--- src/rtl/node_list_walker_pkg.sv ---
// Shared field layout for the nodeHeads / nodeToElement RAMs and the walker FSM types.
// The builder and walker both import this so the two RAM formats cannot drift apart.
package node_list_walker_pkg;

    localparam int NODE_W  = 5;
    localparam int PTR_W   = 5;
    localparam int COUNT_W = 6;
    localparam int TYPE_W  = 2;
    localparam int VALUE_W = 32;

    // nodeHeads word
    localparam int HEAD_BUILT_BIT = 63;
    localparam int HEAD_PTR_HI    = 46;
    localparam int HEAD_PTR_LO    = 42;

    // nodeToElement word
    localparam int ENT_END_BIT    = 63;
    localparam int ENT_NEXT_HI    = 62;
    localparam int ENT_NEXT_LO    = 58;
    localparam int ENT_IS_B_BIT   = 44;
    localparam int ENT_OTHER_HI   = 43;
    localparam int ENT_OTHER_LO   = 39;
    localparam int ENT_CUR_HI     = 38;
    localparam int ENT_CUR_LO     = 34;
    localparam int ENT_TYPE_HI    = 33;
    localparam int ENT_TYPE_LO    = 32;
    localparam int ENT_VALUE_HI   = 31;
    localparam int ENT_VALUE_LO   = 0;

    typedef enum logic [1:0] {
        ELEM_VSRC = 2'b00,
        ELEM_ISRC = 2'b01,
        ELEM_RES  = 2'b10
    } elem_type_e;

    typedef enum logic [2:0] {
        S_IDLE,
        S_HEAD_WAIT,
        S_ENTRY_WAIT,
        S_EMIT,
        S_FINISH
    } walk_state_e;

endpackage

--- src/rtl/node_list_walker_if.sv ---
// Element record stream produced by the walker: valid/ready handshake plus record fields.
interface node_list_walker_if;
    import node_list_walker_pkg::*;

    logic               elem_valid;
    logic               elem_ready;
    logic               elem_is_node_B;
    logic [NODE_W-1:0]  elem_other_node;
    logic [TYPE_W-1:0]  elem_type;
    logic [VALUE_W-1:0] elem_value;

    modport master (
        output elem_valid, elem_is_node_B, elem_other_node, elem_type, elem_value,
        input  elem_ready
    );

    modport slave (
        input  elem_valid, elem_is_node_B, elem_other_node, elem_type, elem_value,
        output elem_ready
    );

endinterface

--- src/rtl/node_list_walker.sv ---
// Walks one node's linked element list (nodeHeads -> nodeToElement chain) and streams
// each element record out; read-only on both RAMs.
module node_list_walker
    import node_list_walker_pkg::*;
#(
    parameter int RAM_LAT  = 2,
    parameter int MAX_HOPS = 32
) (
    input  logic                clk,
    input  logic                reset,
    input  logic                start,
    input  logic [NODE_W-1:0]   node_addr,
    output logic                busy,
    output logic                done,
    output logic                list_empty,
    output logic                walk_error,
    output logic [COUNT_W-1:0]  elem_count,
    output logic [NODE_W-1:0]   nodeHeads_addr,
    output logic                nodeHeads_wren,
    input  logic [63:0]         nodeHeads_out,
    output logic [PTR_W-1:0]    nodeToElement_addr,
    output logic                nodeToElement_wren,
    input  logic [63:0]         nodeToElement_out,
    node_list_walker_if.master  elem
);

    localparam int WAIT_W = (RAM_LAT > 1) ? $clog2(RAM_LAT) : 1;
    localparam logic [WAIT_W-1:0]  WAIT_LAST = WAIT_W'(RAM_LAT - 1);
    localparam logic [COUNT_W-1:0] HOP_LIMIT = COUNT_W'(MAX_HOPS);

    walk_state_e        state, state_nxt;
    logic [NODE_W-1:0]  cur_node, cur_node_nxt;
    logic [PTR_W-1:0]   ptr, ptr_nxt;
    logic [COUNT_W-1:0] hop, hop_nxt, hop_inc;
    logic [WAIT_W-1:0]  wait_cnt, wait_cnt_nxt;
    logic [COUNT_W-1:0] count_nxt;
    logic               empty_nxt, error_nxt;
    logic               valid_nxt, is_b_nxt;
    logic [NODE_W-1:0]  other_nxt;
    logic [TYPE_W-1:0]  type_nxt;
    logic [VALUE_W-1:0] value_nxt;
    logic               end_bit, end_bit_nxt;
    logic [PTR_W-1:0]   next_ptr, next_ptr_nxt;

    assign busy               = (state != S_IDLE);
    assign done               = (state == S_FINISH);
    assign nodeHeads_addr     = cur_node;
    assign nodeToElement_addr = ptr;
    assign nodeHeads_wren     = 1'b0;
    assign nodeToElement_wren = 1'b0;
    assign hop_inc            = hop + COUNT_W'(1);

    always_ff @(posedge clk or posedge reset) begin
        if (reset) begin
            state                <= S_IDLE;
            cur_node             <= '0;
            ptr                  <= '0;
            hop                  <= '0;
            wait_cnt             <= '0;
            elem_count           <= '0;
            list_empty           <= 1'b0;
            walk_error           <= 1'b0;
            elem.elem_valid      <= 1'b0;
            elem.elem_is_node_B  <= 1'b0;
            elem.elem_other_node <= '0;
            elem.elem_type       <= '0;
            elem.elem_value      <= '0;
            end_bit              <= 1'b0;
            next_ptr             <= '0;
        end else begin
            state                <= state_nxt;
            cur_node             <= cur_node_nxt;
            ptr                  <= ptr_nxt;
            hop                  <= hop_nxt;
            wait_cnt             <= wait_cnt_nxt;
            elem_count           <= count_nxt;
            list_empty           <= empty_nxt;
            walk_error           <= error_nxt;
            elem.elem_valid      <= valid_nxt;
            elem.elem_is_node_B  <= is_b_nxt;
            elem.elem_other_node <= other_nxt;
            elem.elem_type       <= type_nxt;
            elem.elem_value      <= value_nxt;
            end_bit              <= end_bit_nxt;
            next_ptr             <= next_ptr_nxt;
        end
    end

    always_comb begin
        state_nxt    = state;
        cur_node_nxt = cur_node;
        ptr_nxt      = ptr;
        hop_nxt      = hop;
        wait_cnt_nxt = wait_cnt;
        count_nxt    = elem_count;
        empty_nxt    = list_empty;
        error_nxt    = walk_error;
        valid_nxt    = elem.elem_valid;
        is_b_nxt     = elem.elem_is_node_B;
        other_nxt    = elem.elem_other_node;
        type_nxt     = elem.elem_type;
        value_nxt    = elem.elem_value;
        end_bit_nxt  = end_bit;
        next_ptr_nxt = next_ptr;

        unique case (state)
            S_IDLE: begin
                if (start) begin
                    cur_node_nxt = node_addr;
                    count_nxt    = '0;
                    empty_nxt    = 1'b0;
                    error_nxt    = 1'b0;
                    hop_nxt      = '0;
                    wait_cnt_nxt = '0;
                    state_nxt    = S_HEAD_WAIT;
                end
            end

            S_HEAD_WAIT: begin
                if (wait_cnt == WAIT_LAST) begin
                    wait_cnt_nxt = '0;
                    if (!nodeHeads_out[HEAD_BUILT_BIT]) begin
                        empty_nxt = 1'b1;
                        state_nxt = S_FINISH;
                    end else begin
                        ptr_nxt   = nodeHeads_out[HEAD_PTR_HI:HEAD_PTR_LO];
                        state_nxt = S_ENTRY_WAIT;
                    end
                end else begin
                    wait_cnt_nxt = wait_cnt + WAIT_W'(1);
                end
            end

            S_ENTRY_WAIT: begin
                if (wait_cnt == WAIT_LAST) begin
                    wait_cnt_nxt = '0;
                    if (nodeToElement_out[ENT_CUR_HI:ENT_CUR_LO] != cur_node) begin
                        error_nxt = 1'b1;
                        state_nxt = S_FINISH;
                    end else begin
                        is_b_nxt     = nodeToElement_out[ENT_IS_B_BIT];
                        other_nxt    = nodeToElement_out[ENT_OTHER_HI:ENT_OTHER_LO];
                        type_nxt     = nodeToElement_out[ENT_TYPE_HI:ENT_TYPE_LO];
                        value_nxt    = nodeToElement_out[ENT_VALUE_HI:ENT_VALUE_LO];
                        end_bit_nxt  = nodeToElement_out[ENT_END_BIT];
                        next_ptr_nxt = nodeToElement_out[ENT_NEXT_HI:ENT_NEXT_LO];
                        valid_nxt    = 1'b1;
                        state_nxt    = S_EMIT;
                    end
                end else begin
                    wait_cnt_nxt = wait_cnt + WAIT_W'(1);
                end
            end

            S_EMIT: begin
                if (elem.elem_ready) begin
                    valid_nxt = 1'b0;
                    count_nxt = elem_count + COUNT_W'(1);
                    hop_nxt   = hop_inc;
                    // End bit wins over the hop limit so a full-length list ends cleanly.
                    if (end_bit) begin
                        state_nxt = S_FINISH;
                    end else if (hop_inc == HOP_LIMIT) begin
                        error_nxt = 1'b1;
                        state_nxt = S_FINISH;
                    end else begin
                        ptr_nxt   = next_ptr;
                        state_nxt = S_ENTRY_WAIT;
                    end
                end
            end

            S_FINISH: state_nxt = S_IDLE;

            default: state_nxt = S_IDLE;
        endcase
    end

endmodule

--- src/flat_wrapper.sv ---
// flat-port wrapper written by rule: the top's interface ports become plain ports
module node_list_walker_flat import node_list_walker_pkg::*;
#(
    parameter int RAM_LAT  = 2,
    parameter int MAX_HOPS = 32
)
  (clk, reset, start, node_addr, busy, done, list_empty, walk_error, elem_count, nodeHeads_addr, nodeHeads_wren, nodeHeads_out, nodeToElement_addr, nodeToElement_wren, nodeToElement_out, elem_elem_valid, elem_elem_is_node_B, elem_elem_other_node, elem_elem_type, elem_elem_value, elem_elem_ready);
  node_list_walker_if elem_i ();
  input  logic clk;
  input  logic reset;
  input  logic start;
  input  logic [NODE_W-1:0] node_addr;
  output logic busy;
  output logic done;
  output logic list_empty;
  output logic walk_error;
  output logic [COUNT_W-1:0] elem_count;
  output logic [NODE_W-1:0] nodeHeads_addr;
  output logic nodeHeads_wren;
  input  logic [63:0] nodeHeads_out;
  output logic [PTR_W-1:0] nodeToElement_addr;
  output logic nodeToElement_wren;
  input  logic [63:0] nodeToElement_out;
  output wire logic [$bits(elem_i.elem_valid)-1:0] elem_elem_valid;
  output wire logic [$bits(elem_i.elem_is_node_B)-1:0] elem_elem_is_node_B;
  output wire logic [$bits(elem_i.elem_other_node)-1:0] elem_elem_other_node;
  output wire logic [$bits(elem_i.elem_type)-1:0] elem_elem_type;
  output wire logic [$bits(elem_i.elem_value)-1:0] elem_elem_value;
  input wire logic [$bits(elem_i.elem_ready)-1:0] elem_elem_ready;
  assign elem_elem_valid = elem_i.elem_valid;
  assign elem_elem_is_node_B = elem_i.elem_is_node_B;
  assign elem_elem_other_node = elem_i.elem_other_node;
  assign elem_elem_type = elem_i.elem_type;
  assign elem_elem_value = elem_i.elem_value;
  assign elem_i.elem_ready = elem_elem_ready;
  node_list_walker #(.RAM_LAT(RAM_LAT), .MAX_HOPS(MAX_HOPS)) u_core (.clk(clk), .reset(reset), .start(start), .node_addr(node_addr), .busy(busy), .done(done), .list_empty(list_empty), .walk_error(walk_error), .elem_count(elem_count), .nodeHeads_addr(nodeHeads_addr), .nodeHeads_wren(nodeHeads_wren), .nodeHeads_out(nodeHeads_out), .nodeToElement_addr(nodeToElement_addr), .nodeToElement_wren(nodeToElement_wren), .nodeToElement_out(nodeToElement_out), .elem(elem_i));
endmodule
--- config.mk ---
export PLATFORM = ihp-sg13g2
export DESIGN_NAME = node_list_walker_flat
export DESIGN_NICKNAME = d
export VERILOG_FILES = /design/src/rtl/node_list_walker_pkg.sv /design/src/rtl/node_list_walker_if.sv /design/src/rtl/node_list_walker.sv /design/src/flat_wrapper.sv
export SDC_FILE = /design/constraint.sdc
export NUM_CORES = 1
export LEC_CHECK = 0
export ABC_CLOCK_PERIOD_IN_PS = 2600
export BUFFER_PORTS_ARGS = -buffer_cell sg13g2_buf_2
export CORE_UTILIZATION = 47
export DETAILED_ROUTE_END_ITERATION = 12
export GPL_TIMING_DRIVEN = 1
export PLACE_DENSITY = 0.83
export REMOVE_ABC_BUFFERS = 1
export SYNTH_ARGS = -nofsm -noshare
export SYNTH_HDL_FRONTEND = slang
export SYNTH_SLANG_ARGS = --single-unit
--- constraint.sdc ---
create_clock -name clk -period 2.6 [get_ports clk]
set_clock_uncertainty 0.05 [all_clocks]
set_input_delay 0.52 -clock clk [delete_from_list [all_inputs] [get_ports clk]]
set_output_delay 0.52 -clock clk [all_outputs]
set_load 0.1 [all_outputs]
; ---- After elaboration in Yosys (flattened, before gate mapping)
; Cells that the tools add are included.
[word_totals]
reg_bits = 75
latchBits = 0
ramBits = 0
rom_bits = 0
inputBits = 137
output_inout_bits = 63
wordCells = 90
memories = 0
[op_classes]
addsub = 3
n_mul = 0
div_mod_pow = 0
n_lt_le_gt_ge = 0
n_eq_ne = 17
n_shift = 0
mux = 36
bitwise = 1
n_reduce_logical = 18
[ops]
columns = operator, n
row1 = $mux 5, 5
row2 = $mux 3, 8
row3 = $pmux 6 s2, 2
row4 = $mux 6, 3
row5 = $ne 2x2->1 const B, 7
row6 = $add 6x1->6 const B, 2
row7 = $mux 1, 12
row8 = $pmux 3 s4, 1
row9 = $reduce_and 4->1, 3
row10 = $pmux 5 s2, 1
row11 = $reduce_bool 2->1, 5
row12 = $ne 2x1->1 const B, 4
row13 = $reduce_and 7->1, 1
row14 = $eq 3x2->1 const B, 2
row15 = $eq 6x6->1 const B, 1
row16 = $pmux 1 s2, 3
row17 = $reduce_and 3->1, 2
row18 = $reduce_and 6->1, 1
row19 = $reduce_bool 3->1, 2
row20 = $ne 5x5->1, 1
row21 = $reduce_and 2->1, 2
row22 = $eq 3x1->1 const B, 1
row23 = $eq 3x3->1 const B, 1
row24 = $logic_not 3->1, 1
row25 = other kinds (4), 4

; ---- Logic depth before layout (Yosys ltp)
; Gate-level depths: netlist of run 1.
[depth]
depth_word = 6
depth_mapped = 7
depth_no_buf = 5

; ---- Least setup slack after synthesis of run 1
; Ideal clock, no wire load.
[synth_timing]
kind = register to output
start = register u_core.state[1]
end = output port done
arrival_ns = 1.325
required_ns = 2.030
setup_slack_ns = 0.705
stages_incl_launch_ff = 3
path_cell_list = dfrbpq_1 > buf_1 > nor3_1
[synth_between]
elab_chain_cells = 1
[synth_lines]
columns = element, line
row1 = start: declaration, node_list_walker.sv:31  ; walk_state_e state, state_nxt;
row2 = start signal: assignment, node_list_walker.sv:71  ; state <= state_nxt;
row3 = $eq 3x3->1, node_list_walker.sv:46  ; assign done = (state == S_FINISH);
row4 = end: declaration, flat_wrapper.sv:14  ; output logic done;
; Every way passes these cells.

; ---- Final worst setup path of run 1
[layout_timing]
start = input port nodeToElement_out[35]
end = register u_core.elem.elem_value[31] (netlist name)
[layout_between]
elab_chain_cells = 3
[layout_lines]
columns = element, line
row1 = start: declaration, flat_wrapper.sv:23  ; input logic [63:0] nodeToElement_out;
row2 = $ne 5x5->1, node_list_walker.sv:137  ; if (nodeToElement_out[ENT_CUR_HI:ENT_CUR_LO] != cur_node) begin
row3 = $not 1->1 (no source line), n/a
row4 = $reduce_and 3->1 (no source line), n/a
; Every way passes these cells.
; A chain may end at the register's enable or synchronous reset.

==> metrics.txt, run 1 <==
outcome=finished with violations; failing checks=max-fanout violations; endpoint kind of the worst setup timing path=register; total DRC errors in the routed layout=0; Tot GR Track Use=7.20%; First-pass DRT Iterations=4; leading post-synthesis cells by cell area=sg13g2_dfrbpq_1, sg13g2_mux2_1, sg13g2_buf_16, sg13g2_nor2_1, sg13g2_nand2_1; Post-Route WL=11800 µm; total grt overflow=0; Std-Cell Rows=30; tapcells inserted=0; Hold Vio Cnt, Final=0; Tightest Hold Check Type=register to register; maximum number of pins on one net before global-route repair=17; GPL Wtd Cong=0.580; unrepaired setup endpoints after global routing=no; Metal4 Routed Length=72 µm; final layout net count=569; critical-path cell list=buf_2, xor2_1, nor3_2, and2_1, nand3_1, buf_4, buf_2, mux2_2; detail-routed net length per standard cell=~27 µm; count of buffering cells on the critical path with inverters included=3; iteration-0 DRC count of the detailed router=a little over 60; maximum cell stage delay along the critical path=0.30 ns; Clk Tree Root Cell=sg13g2_buf_4; final cell area excluding filler cells=0.00774 mm²; Total Negative Setup Slacks=0 ns; via total after detailed routing=2378; number of clock sinks seen by CTS=75; maximum ir drop on the vdd rail=about 0.0052 V; initial standard-cell utilization of the core=47.8%; wire length on Metal2=about 6600 µm; critical path class=primary input to register; Hold Path Stages=2; Max-cap violations=0; cell taking the most area after synthesis=sg13g2_dfrbpq_1; portion of the post-synthesis area used by sequential elements=approximately 59%; cts bufs inserted=17; post-CTS setup repair buffer count=0; Max Transition Viols Final=0; Clock Path Buffers=2; number of antenna violations at the first check in global routing=0; Max Fanout on Critical Path=8; width of the die=between 150 and 200 µm; Crit Reg-Reg Startpoint=u_core.nodeHeads_addr[1]; post-place setup slack=0.572 ns; Worst Min Path Start=u_core.walk_error; area of the die=between 0.02 and 0.025 mm²; Critical Path RT=2.76 ns; via count of the first global-routing pass=2649; highest achievable clock rate=0.599 GHz; global-route track usage on Metal2=17.8%; final core utilization=59.5%; Placed Area=approximately 0.0073 mm²; Final period util=64.2%; post-synthesis instance total=268; Worst Slack Setup Final=between 0.9 and 1 ns; WP data arrival=1.83 ns; worst-margin pin slew=0.336 ns; Core Area=roughly 0.013 mm²; max_slew headroom=approximately 87%; total length of routed Metal3 wires=5200 µm; count of H-tree levels built during CTS=4; #FFs+latches synth=75; fraction of layout instances using a drive strength above 1=35.6%; global-route Metal4 utilization=0%; overall die height=about 150 µm; first-pass GRT wire length=17900 µm; Min Clock Period, post-route=1.67 ns; count of nets left with antenna violations after detail routing=0; number of primary I/O pins=200; Layout Area Growth over Synthesis=24.4%; Avg Vias per Cell=5.47; DPL Wire Length=9770 µm; Yosys top cell area share=slightly below 60%; Cell variety after synth=29; total power after layout=4200 µW; TritonCTS clock tree=built; worst skew pair latency=0.32 ns; cts-stage hold buffer count=0; pins over their fanout limit=1; quantity of I/O buffers inserted on ports=126; end of the worst register-to-register path=u_core.elem.elem_value[31]; leakage=between 0.3 and 0.4 µW; post-cts resize count=0; Top Family by Delay on Critical Path=simple AND/OR/NAND/NOR gates; CP startpoint kind=primary input; yosys synthesis warning count=1; pwr/cell area=542 mW/mm²; library cell appearing most often on the critical path=sg13g2_buf_2; total standard cell area after synthesis=between 0.006 and 0.007 mm²; GR Util Metal3=11.7%; average cell area after synthesis=23.2 µm²; clock input transition at the sequential cells of the worst setup and hold paths=0.03 ns; count of inserted antenna diode cells=0; busiest grt layer=Metal2; Worst path slowest cell=sg13g2_nand3_1; R2R setup slack=1.00 ns; Finish-stage setup viols=0; r2r worst-path depth=7; endpoint with the worst hold slack=u_core.walk_error
[cell families after synthesis]
logic type | Yosys count | synth area share, %
AOI/OAI and AO/OA | 21 | 3.27
xor gates and xnor gates | 16 | 3.73
buffers and inverters | 22 | 5.46
DFF | 75 | 59.1
muxes | 64 | 18.8
other | 1 | 0.117
and+or+nand+nor | 69 | 9.51
[metrics by stage]
step	cells	hold WS [ns]
after floorplan	254	0.244
after global placement	413	0.237
after detailed placement	413	0.241
after CTS	435	0.251
after global routing	435	0.261
final	435	0.248
[per-layer routing]
layer	up-vias	part of all wire, %
Metal2	1047	55
Metal5	-	0
Metal4	0	0.61
Metal3	18	44
Metal1	1313	-
[placed cells by master (no fill, tap or decap), types with 3 or more instances in the layout]
cell type          n
sg13g2_nand2b_1    5
sg13g2_mux2_2      6
sg13g2_nor2_1     18
sg13g2_o21ai_1     7
sg13g2_nand2_1    17
sg13g2_buf_1      30
sg13g2_mux2_1     58
sg13g2_a21oi_1    10
sg13g2_nor3_1      8
sg13g2_inv_1      12
sg13g2_buf_2     128
sg13g2_nor2b_1     3
sg13g2_xnor2_1     8
sg13g2_buf_8      16
sg13g2_nor4_1      4
sg13g2_dfrbpq_1   75
sg13g2_xor2_1      8
sg13g2_nand3_1     6
[state kept, by name (all words and copies together) (netlist names)]
name / flops
u_core.end_bit: 1
u_core.state: 3
u_core.elem.elem_other_node: 5
u_core.elem_count: 6
u_core.next_ptr: 5
u_core.hop: 6
u_core.elem.elem_is_node_B: 1
u_core.elem.elem_value: 32
u_core.nodeToElement_addr: 5
u_core.wait_cnt: 1
u_core.elem.elem_valid: 1
u_core.elem.elem_type: 2
u_core.walk_error: 1
u_core.list_empty: 1
u_core.nodeHeads_addr: 5
[report_power, final]
part	switching, µW	total (µW)	internal, µW
logic	1030	1420	391
registers	104	2010	1910
clock network	294	763	468
total	1430	4200	2770
[cells in the mapped netlist]
| cell | number |
|---|---|
| sg13g2_nor2b_1 | 3 |
| sg13g2_and4_1 | 1 |
| sg13g2_nor3_1 | 8 |
| sg13g2_mux2_2 | 6 |
| sg13g2_nand3_1 | 6 |
| sg13g2_dfrbpq_1 | 75 |
| sg13g2_and2_1 | 2 |
| sg13g2_buf_1 | 6 |
| sg13g2_mux2_1 | 58 |
| sg13g2_nor2_1 | 18 |
| sg13g2_nand2b_1 | 5 |
| sg13g2_nand2_1 | 17 |
| sg13g2_or2_1 | 2 |
| sg13g2_inv_1 | 7 |
| sg13g2_nor3_2 | 2 |
| sg13g2_xor2_1 | 8 |
| sg13g2_a21oi_1 | 10 |
| sg13g2_a22oi_1 | 2 |
| sg13g2_tielo | 1 |
| sg13g2_nor4_1 | 4 |
| sg13g2_buf_16 | 4 |
| sg13g2_o21ai_1 | 7 |
| sg13g2_buf_4 | 3 |
| sg13g2_buf_8 | 1 |
| sg13g2_a21o_1 | 1 |
| sg13g2_a221oi_1 | 1 |
| sg13g2_buf_2 | 1 |
| sg13g2_xnor2_1 | 8 |
| sg13g2_nor2_2 | 1 |
[how the worst max path moves through the flow]
stage	startpoint	endpoint	slack [ns]	cells past startpoint
finish	nodeToElement_out[35]	u_core.elem.elem_value[31]	0.93	8
global route	nodeToElement_out[35]	u_core.elem.elem_value[3]	0.82	8
detailed placement	nodeToElement_out[35]	u_core.elem.elem_value[31]	0.57	8
floorplan	nodeToElement_out[35]	u_core.elem.elem_other_node[0]	-0.29	5
CTS	u_core.state[1]	busy	0.92	4
global placement	nodeToElement_out[35]	u_core.elem.elem_value[31]	0.61	8
[layout make-up]
type	count	area, µm²
repair buffers	159	1390
clock inverters	5	27.2
multi-input cells	170	2200
fillers	651	5270
flip-flops and latches	75	3670
clock buffers	17	392
tie cells	2	14.5
inverters	7	38.1
[tightest hold or removal path, stage by stage, from the launching register on]
cell and delay [ns]:
sg13g2_dfrbpq_1 0.17, sg13g2_inv_1 0.04, sg13g2_a21oi_1 0.05
Note: power is estimated with default switching activity, not from simulation.
==> run 2: changes to the inputs <==
- ABC_CLOCK_PERIOD_IN_PS: 2600 -> 1700
- clock period: 2.6 -> 1.7 ns (I/O delays scaled with it)
==> run 2 against run 1 <==
Against the previous run:
- via count is 3.6% higher
- non-clock buffer count is 1 lower
- combinational power is 54% higher
- worst setup slack worse by 0.67 ns
- core utilization is 0.098 points higher
- wire length is 0.15% higher
- the run still ends with max-fanout violations unresolved
- design area is 0.16% higher
- sequential power is 53% higher
- largest cell class unchanged
- register-to-register slack worse by 0.72 ns
- count of clock-buffer cells in the layout stayed put
- power is 53% higher
==> metrics.txt, run 2 (synthesis results as in run 1) <==
count of inserted antenna diode cells=0 (unchanged); post-route insts no fill=434 (was 435); Max Transition Viols Final=0 (unchanged); tapcells inserted=0 (unchanged); critical path class=register to output pin (was primary input to register); via count of the first global-routing pass=2698 (was 2649); Finish-stage setup viols=0 (unchanged); Worst Slack Setup Final=0.259 ns (was 0.931 ns); Clk Tree Root Cell=sg13g2_buf_4 (unchanged); Crit Reg-Reg Startpoint=u_core.nodeHeads_addr[3] (was u_core.nodeHeads_addr[1]); CP startpoint=u_core.state[0] (was nodeToElement_out[35]); final layout net count=568 (was 569); unrepaired setup endpoints after global routing=no (unchanged); count of H-tree levels built during CTS=4 (unchanged); detail-routed net length per standard cell=27.3 µm (was 27.2 µm); number of antenna violations at the first check in global routing=0 (unchanged); Max-cap violations=0 (unchanged); worst skew pair latency=0.33 ns (was 0.32 ns); first-pass GRT wire length=18000 µm (was 17900 µm); R2R setup slack=0.28 ns (was 1.00 ns); Avg Vias per Cell=5.68 (was 5.47); quantity of I/O buffers inserted on ports=126 (unchanged); CP startpoint kind=register (was primary input); Core Area=0.0130 mm² (unchanged); First-pass DRT Iterations=4 (unchanged); total DRC errors in the routed layout=0 (unchanged); pins over their fanout limit=1 (unchanged); Final period util=a little over four fifths; max_slew headroom=85.8% (was 86.6%); count of nets left with antenna violations after detail routing=0 (unchanged); endpoint kind of the worst setup timing path=output pin (was register); Std-Cell Rows=30 (unchanged); Total Negative Setup Slacks=0 ns (unchanged); placed instance count=412 (was 413); total grt overflow=0 (unchanged); total power after layout=6420 µW (was 4200 µW); Layout Area Growth over Synthesis=24.6% (was 24.4%); clock input transition at the sequential cells of the worst setup and hold paths=0.03 ns (about the same); cts-stage hold buffer count=0 (unchanged); overall die height=150 µm (unchanged); fraction of layout instances using a drive strength above 1=37.6% (was 35.6%); failing checks=max-fanout violations (unchanged); number of primary I/O pins=200 (unchanged); maximum number of pins on one net before global-route repair=17 (unchanged); leakage=0.384 µW (was 0.386 µW); Largest register FFs=32 (unchanged); post-CTS setup repair buffer count=0 (unchanged); Hold Vio Cnt, Final=0 (unchanged); Placed Area=0.00733 mm² (was 0.00732 mm²); area of the die=0.0225 mm² (unchanged); outcome=finished with violations (unchanged); top flop regs=u_core.elem.elem_value (32), u_core.elem_count (6), u_core.hop (6) (unchanged); end of the worst register-to-register path=u_core.elem.elem_value[25] (was u_core.elem.elem_value[31]); GPL Wtd Cong=0.582 (was 0.580); highest achievable clock rate=slightly below 0.7 GHz; r2r worst-path depth=7 (unchanged); Max Fanout on Critical Path=8 (unchanged); via total after detailed routing=2463 (was 2378); DPL Wire Length=9700 µm (was 9770 µm); register bank with the most flops=u_core.elem.elem_value (unchanged); post-place setup slack=0.0761 ns (was 0.572 ns); Tightest Hold Check Type=primary input to register (was register to register); post-cts resize count=0 (unchanged); number of clock sinks seen by CTS=75 (unchanged); WP data arrival=1.05 ns (was 1.83 ns); crit path to=done (was u_core.elem.elem_value[31]); worst-margin pin slew=0.356 ns (was 0.336 ns); Critical Path RT=1.31 ns (was 2.76 ns); iteration-0 DRC count of the detailed router=99 (was 61); cts bufs inserted=17 (unchanged); Min Clock Period, post-route=1.44 ns; initial standard-cell utilization of the core=47.8% (unchanged); Post-Route WL=11800 µm (about the same); Tot GR Track Use=7.32% (was 7.20%); most frequent cells in the layout=sg13g2_buf_2, sg13g2_dfrbpq_1, sg13g2_mux2_1 (unchanged); final cell area excluding filler cells=0.00775 mm² (was 0.00774 mm²); commonest non-fill, non-tap cell in the layout=sg13g2_buf_2 (unchanged); pwr/cell area=829 mW/mm² (was 542 mW/mm²); width of the die=150 µm (unchanged); Clock Path Buffers=2 (unchanged); maximum ir drop on the vdd rail=0.0120 V (was 0.00522 V); TritonCTS clock tree=built (unchanged)
## run 2: cell types whose count changed in the layout (fill, tap and decap cells not counted)
cell / change
sg13g2_buf_1: -9
sg13g2_buf_2: +7
sg13g2_buf_4: +1
## run 2: power by group
group          internal [µW]  switching (µW)
clock network            716             448
registers               2920             149
logic                    604            1580
## run 2: worst min path at each step
stage          cells past startpoint                              to                   from
2_1_floorplan                      1                   u_core.hop[0]          u_core.hop[0]
3_3_place_gp                       2               u_core.walk_error      u_core.walk_error
3_5_place_dp                       2               u_core.walk_error      u_core.walk_error
4_1_cts                            2        u_core.nodeHeads_addr[4]           node_addr[4]
5_1_grt                            2  u_core.elem.elem_other_node[4]  nodeToElement_out[43]
6_report                           2        u_core.nodeHeads_addr[4]           node_addr[4]
## run 2: through the flow
step	hold slack (ns)	utilization, %
global placement	0.233	56.4
finish	0.149	59.6
CTS	0.130	59.6
floorplan	0.244	-
detailed placement	0.236	56.4
global route	0.121	59.6
## run 2: routing by layer
layer	vias up	GRT usage (%)	routed length [µm]
Metal1	1304	-	-
Metal2	1100	17.7	6390
Metal3	53	12.1	5230
Metal4	6	0	175
Metal5	-	0	48
## run 2: area by class of cell
type | instances | area, µm²
Fill cell | 645 | 5260
Sequential cell | 75 | 3670
Multi-Input combinational cell | 170 | 2200
Inverter | 7 | 38.1
Clock buffer | 17 | 392
Timing Repair Buffer | 158 | 1410
Tie cell | 2 | 14.5
Clock inverter | 5 | 27.2
## run 2: critical path, cell delays in order (launching register included)
cell             delay, ns
sg13g2_dfrbpq_1       0.20
sg13g2_buf_1          0.16
sg13g2_nor3_1         0.12
sg13g2_buf_2          0.25
==> run 3: changes to the inputs <==
- ABC_CLOCK_PERIOD_IN_PS: 1700 -> 1400
- clock period: 1.7 -> 1.4 ns (I/O delays scaled with it)
==> run 3 against run 2 <==
Against the previous run:
- the flow still finishes with violations (max-fanout violations)
- sequential share of layout area is 0.65 points lower
- global-route usage hardly changed
- register-to-register slack worse by 0.14 ns
- design area is 1.4% higher
- core utilization is 0.82 points higher
- power is 22% higher
- critical path depth is 1 higher
- flip-flop and latch count stayed put
- worst hold slack worse by 0.061 ns
- wire length is 0.26% higher
- critical path type unchanged
- highest routed layer is now Metal4
==> metrics.txt, run 3 (synthesis results as in run 1) <==
global-route Metal4 utilization=0% (unchanged); Hold Vio Cnt, Final=0 (unchanged); Hold Path Stages=2 (unchanged); count of H-tree levels built during CTS=4 (unchanged); Avg Vias per Cell=5.52 (was 5.68); via count of the first global-routing pass=2664 (was 2698); DPL Wire Length=9730 µm (was 9700 µm); number of primary I/O pins=200 (unchanged); end of the worst register-to-register path=u_core.elem.elem_value[29] (was u_core.elem.elem_value[25]); Critical Path RT=1.07 ns (was 1.31 ns); failing checks=max-fanout violations (unchanged); Clk Tree Root Cell=sg13g2_buf_4 (unchanged); Max-cap violations=0 (unchanged); first-pass GRT wire length=18000 µm (about the same); max_slew headroom=90.9% (was 85.8%); Finish-stage setup viols=0 (unchanged); post-route insts no fill=437 (was 434); top flop regs=u_core.elem.elem_value (32), u_core.elem_count (6), u_core.hop (6) (unchanged); worst skew pair latency=0.33 ns (about the same); highest achievable clock rate=0.749 GHz; unrepaired setup endpoints after global routing=no (unchanged); Std-Cell Rows=30 (unchanged); Post-Route WL=11900 µm (was 11800 µm); Min Clock Period, post-route=1.33 ns; via total after detailed routing=2414 (was 2463); most frequent cells in the layout=sg13g2_buf_2, sg13g2_dfrbpq_1, sg13g2_mux2_1 (unchanged); detail-routed net length per standard cell=27.2 µm (was 27.3 µm); number of antenna violations at the first check in global routing=0 (unchanged); Tightest Hold Check Type=primary input to register (unchanged); TritonCTS clock tree=built (unchanged); busiest grt layer=Metal2 (unchanged); Total Negative Setup Slacks=0 ns (unchanged); number of clock sinks seen by CTS=75 (unchanged); maximum ir drop on the vdd rail=0.0108 V (was 0.0120 V); leakage=0.379 µW (was 0.384 µW); outcome=finished with violations (unchanged); Tot GR Track Use=7.33% (was 7.32%); final layout net count=571 (was 568); clock input transition at the sequential cells of the worst setup and hold paths=0.03 ns (about the same); Worst Slack Setup Final=0.0657 ns (was 0.259 ns); quantity of I/O buffers inserted on ports=126 (unchanged); R2R setup slack=0.14 ns (was 0.28 ns); pins over their fanout limit=1 (unchanged); cts bufs inserted=17 (unchanged); overall die height=150 µm (unchanged); final core utilization=60.4% (was 59.6%); WP data arrival=1.00 ns (was 1.05 ns); Layout Area Growth over Synthesis=26.3% (was 24.6%); fraction of layout instances using a drive strength above 1=38.2% (was 37.6%); register bank with the most flops=u_core.elem.elem_value (unchanged); critical path class=register to output pin (unchanged); Core Area=0.0130 mm² (unchanged); iteration-0 DRC count of the detailed router=132 (was 99); final cell area excluding filler cells=0.00786 mm² (was 0.00775 mm²); Final period util=a little over nine tenths; global-route track usage on Metal2=18.4% (was 17.7%); cts-stage hold buffer count=0 (unchanged); endpoint with the worst hold slack=u_core.elem.elem_value[9] (was u_core.nodeHeads_addr[4]); total grt overflow=0 (unchanged); pwr/cell area=1000 mW/mm² (was 829 mW/mm²); total DRC errors in the routed layout=0 (unchanged); r2r worst-path depth=7 (unchanged); count of nets left with antenna violations after detail routing=0 (unchanged); post-place setup slack=-0.0248 ns (was 0.0761 ns); placed instance count=415 (was 412); Worst Min Path Start=nodeToElement_out[9] (was node_addr[4]); tapcells inserted=0 (unchanged); Crit Reg-Reg Startpoint=u_core.nodeHeads_addr[3] (unchanged); GPL Wtd Cong=0.581 (was 0.582); CP startpoint kind=register (unchanged); initial standard-cell utilization of the core=47.8% (unchanged); GR Util Metal3=11.7% (was 12.1%); Max Transition Viols Final=0 (unchanged); Placed Area=0.00741 mm² (was 0.00733 mm²); worst-margin pin slew=0.229 ns (was 0.356 ns); Clock Path Buffers=2 (unchanged); endpoint kind of the worst setup timing path=output pin (unchanged); maximum number of pins on one net before global-route repair=17 (unchanged); count of inserted antenna diode cells=0 (unchanged); width of the die=150 µm (unchanged); Max Fanout on Critical Path=5 (was 8); Largest register FFs=32 (unchanged); area of the die=0.0225 mm² (unchanged); First-pass DRT Iterations=4 (unchanged); commonest non-fill, non-tap cell in the layout=sg13g2_buf_2 (unchanged)
==> run 3: changes by cell type in the layout (fill, tap and decap cells not counted), sizes merged <==
cell  delta
buf      +3
==> run 3: per-layer routing <==
metal	share of wire, %	wire length [µm]
Metal2	56	6660
Metal3	43	5120
Metal4	0.80	95
Metal5	0	0
==> run 3: worst max path at each step <==
stage	endpoint	slack [ns]	start
finish	busy	0.07	u_core.state[1]
global placement	u_core.elem.elem_value[0]	-0.009	nodeToElement_out[35]
CTS	done	0.02	u_core.state[1]
detailed placement	u_core.elem.elem_is_node_B	-0.02	nodeToElement_out[37]
global route	busy	0.004	u_core.state[1]
floorplan	u_core.elem.elem_other_node[0]	-1.49	u_core.nodeHeads_addr[1]
==> run 3: layout make-up <==
cell class	instances	area [µm²]
Tie cell	2	14.5
Clock inverter	5	27.2
Multi-Input combinational cell	170	2210
Timing Repair Buffer	161	1500
Clock buffer	17	392
Sequential cell	75	3670
Inverter	7	38.1
Fill cell	660	5150
==> run 3: timing repair <==
action	CTS	global route
setup buffers	0	0
resized for setup	1	4
endpoints found under the setup margin	1	2
==> run 3: where the power goes <==
group	total, µW	switching [µW]	internal (µW)
logic	2700	1920	779
clock network	1420	552	871
registers	3740	189	3550
==> run 3: per-stage QoR <==
stage / power [µW] / hold WS (ns)
detailed placement: 6450 / 0.239
CTS: 7910 / 0.0745
floorplan: 5810 / 0.244
global placement: 6400 / 0.238
global route: 8180 / 0.0510
finish: 7860 / 0.0880
==> run 3: critical path: stages, from the launching register on <==
cell             delay [ns]
sg13g2_dfrbpq_1        0.23
sg13g2_buf_1           0.16
sg13g2_nor2_2          0.07
sg13g2_nand2b_1        0.05
sg13g2_buf_4           0.16
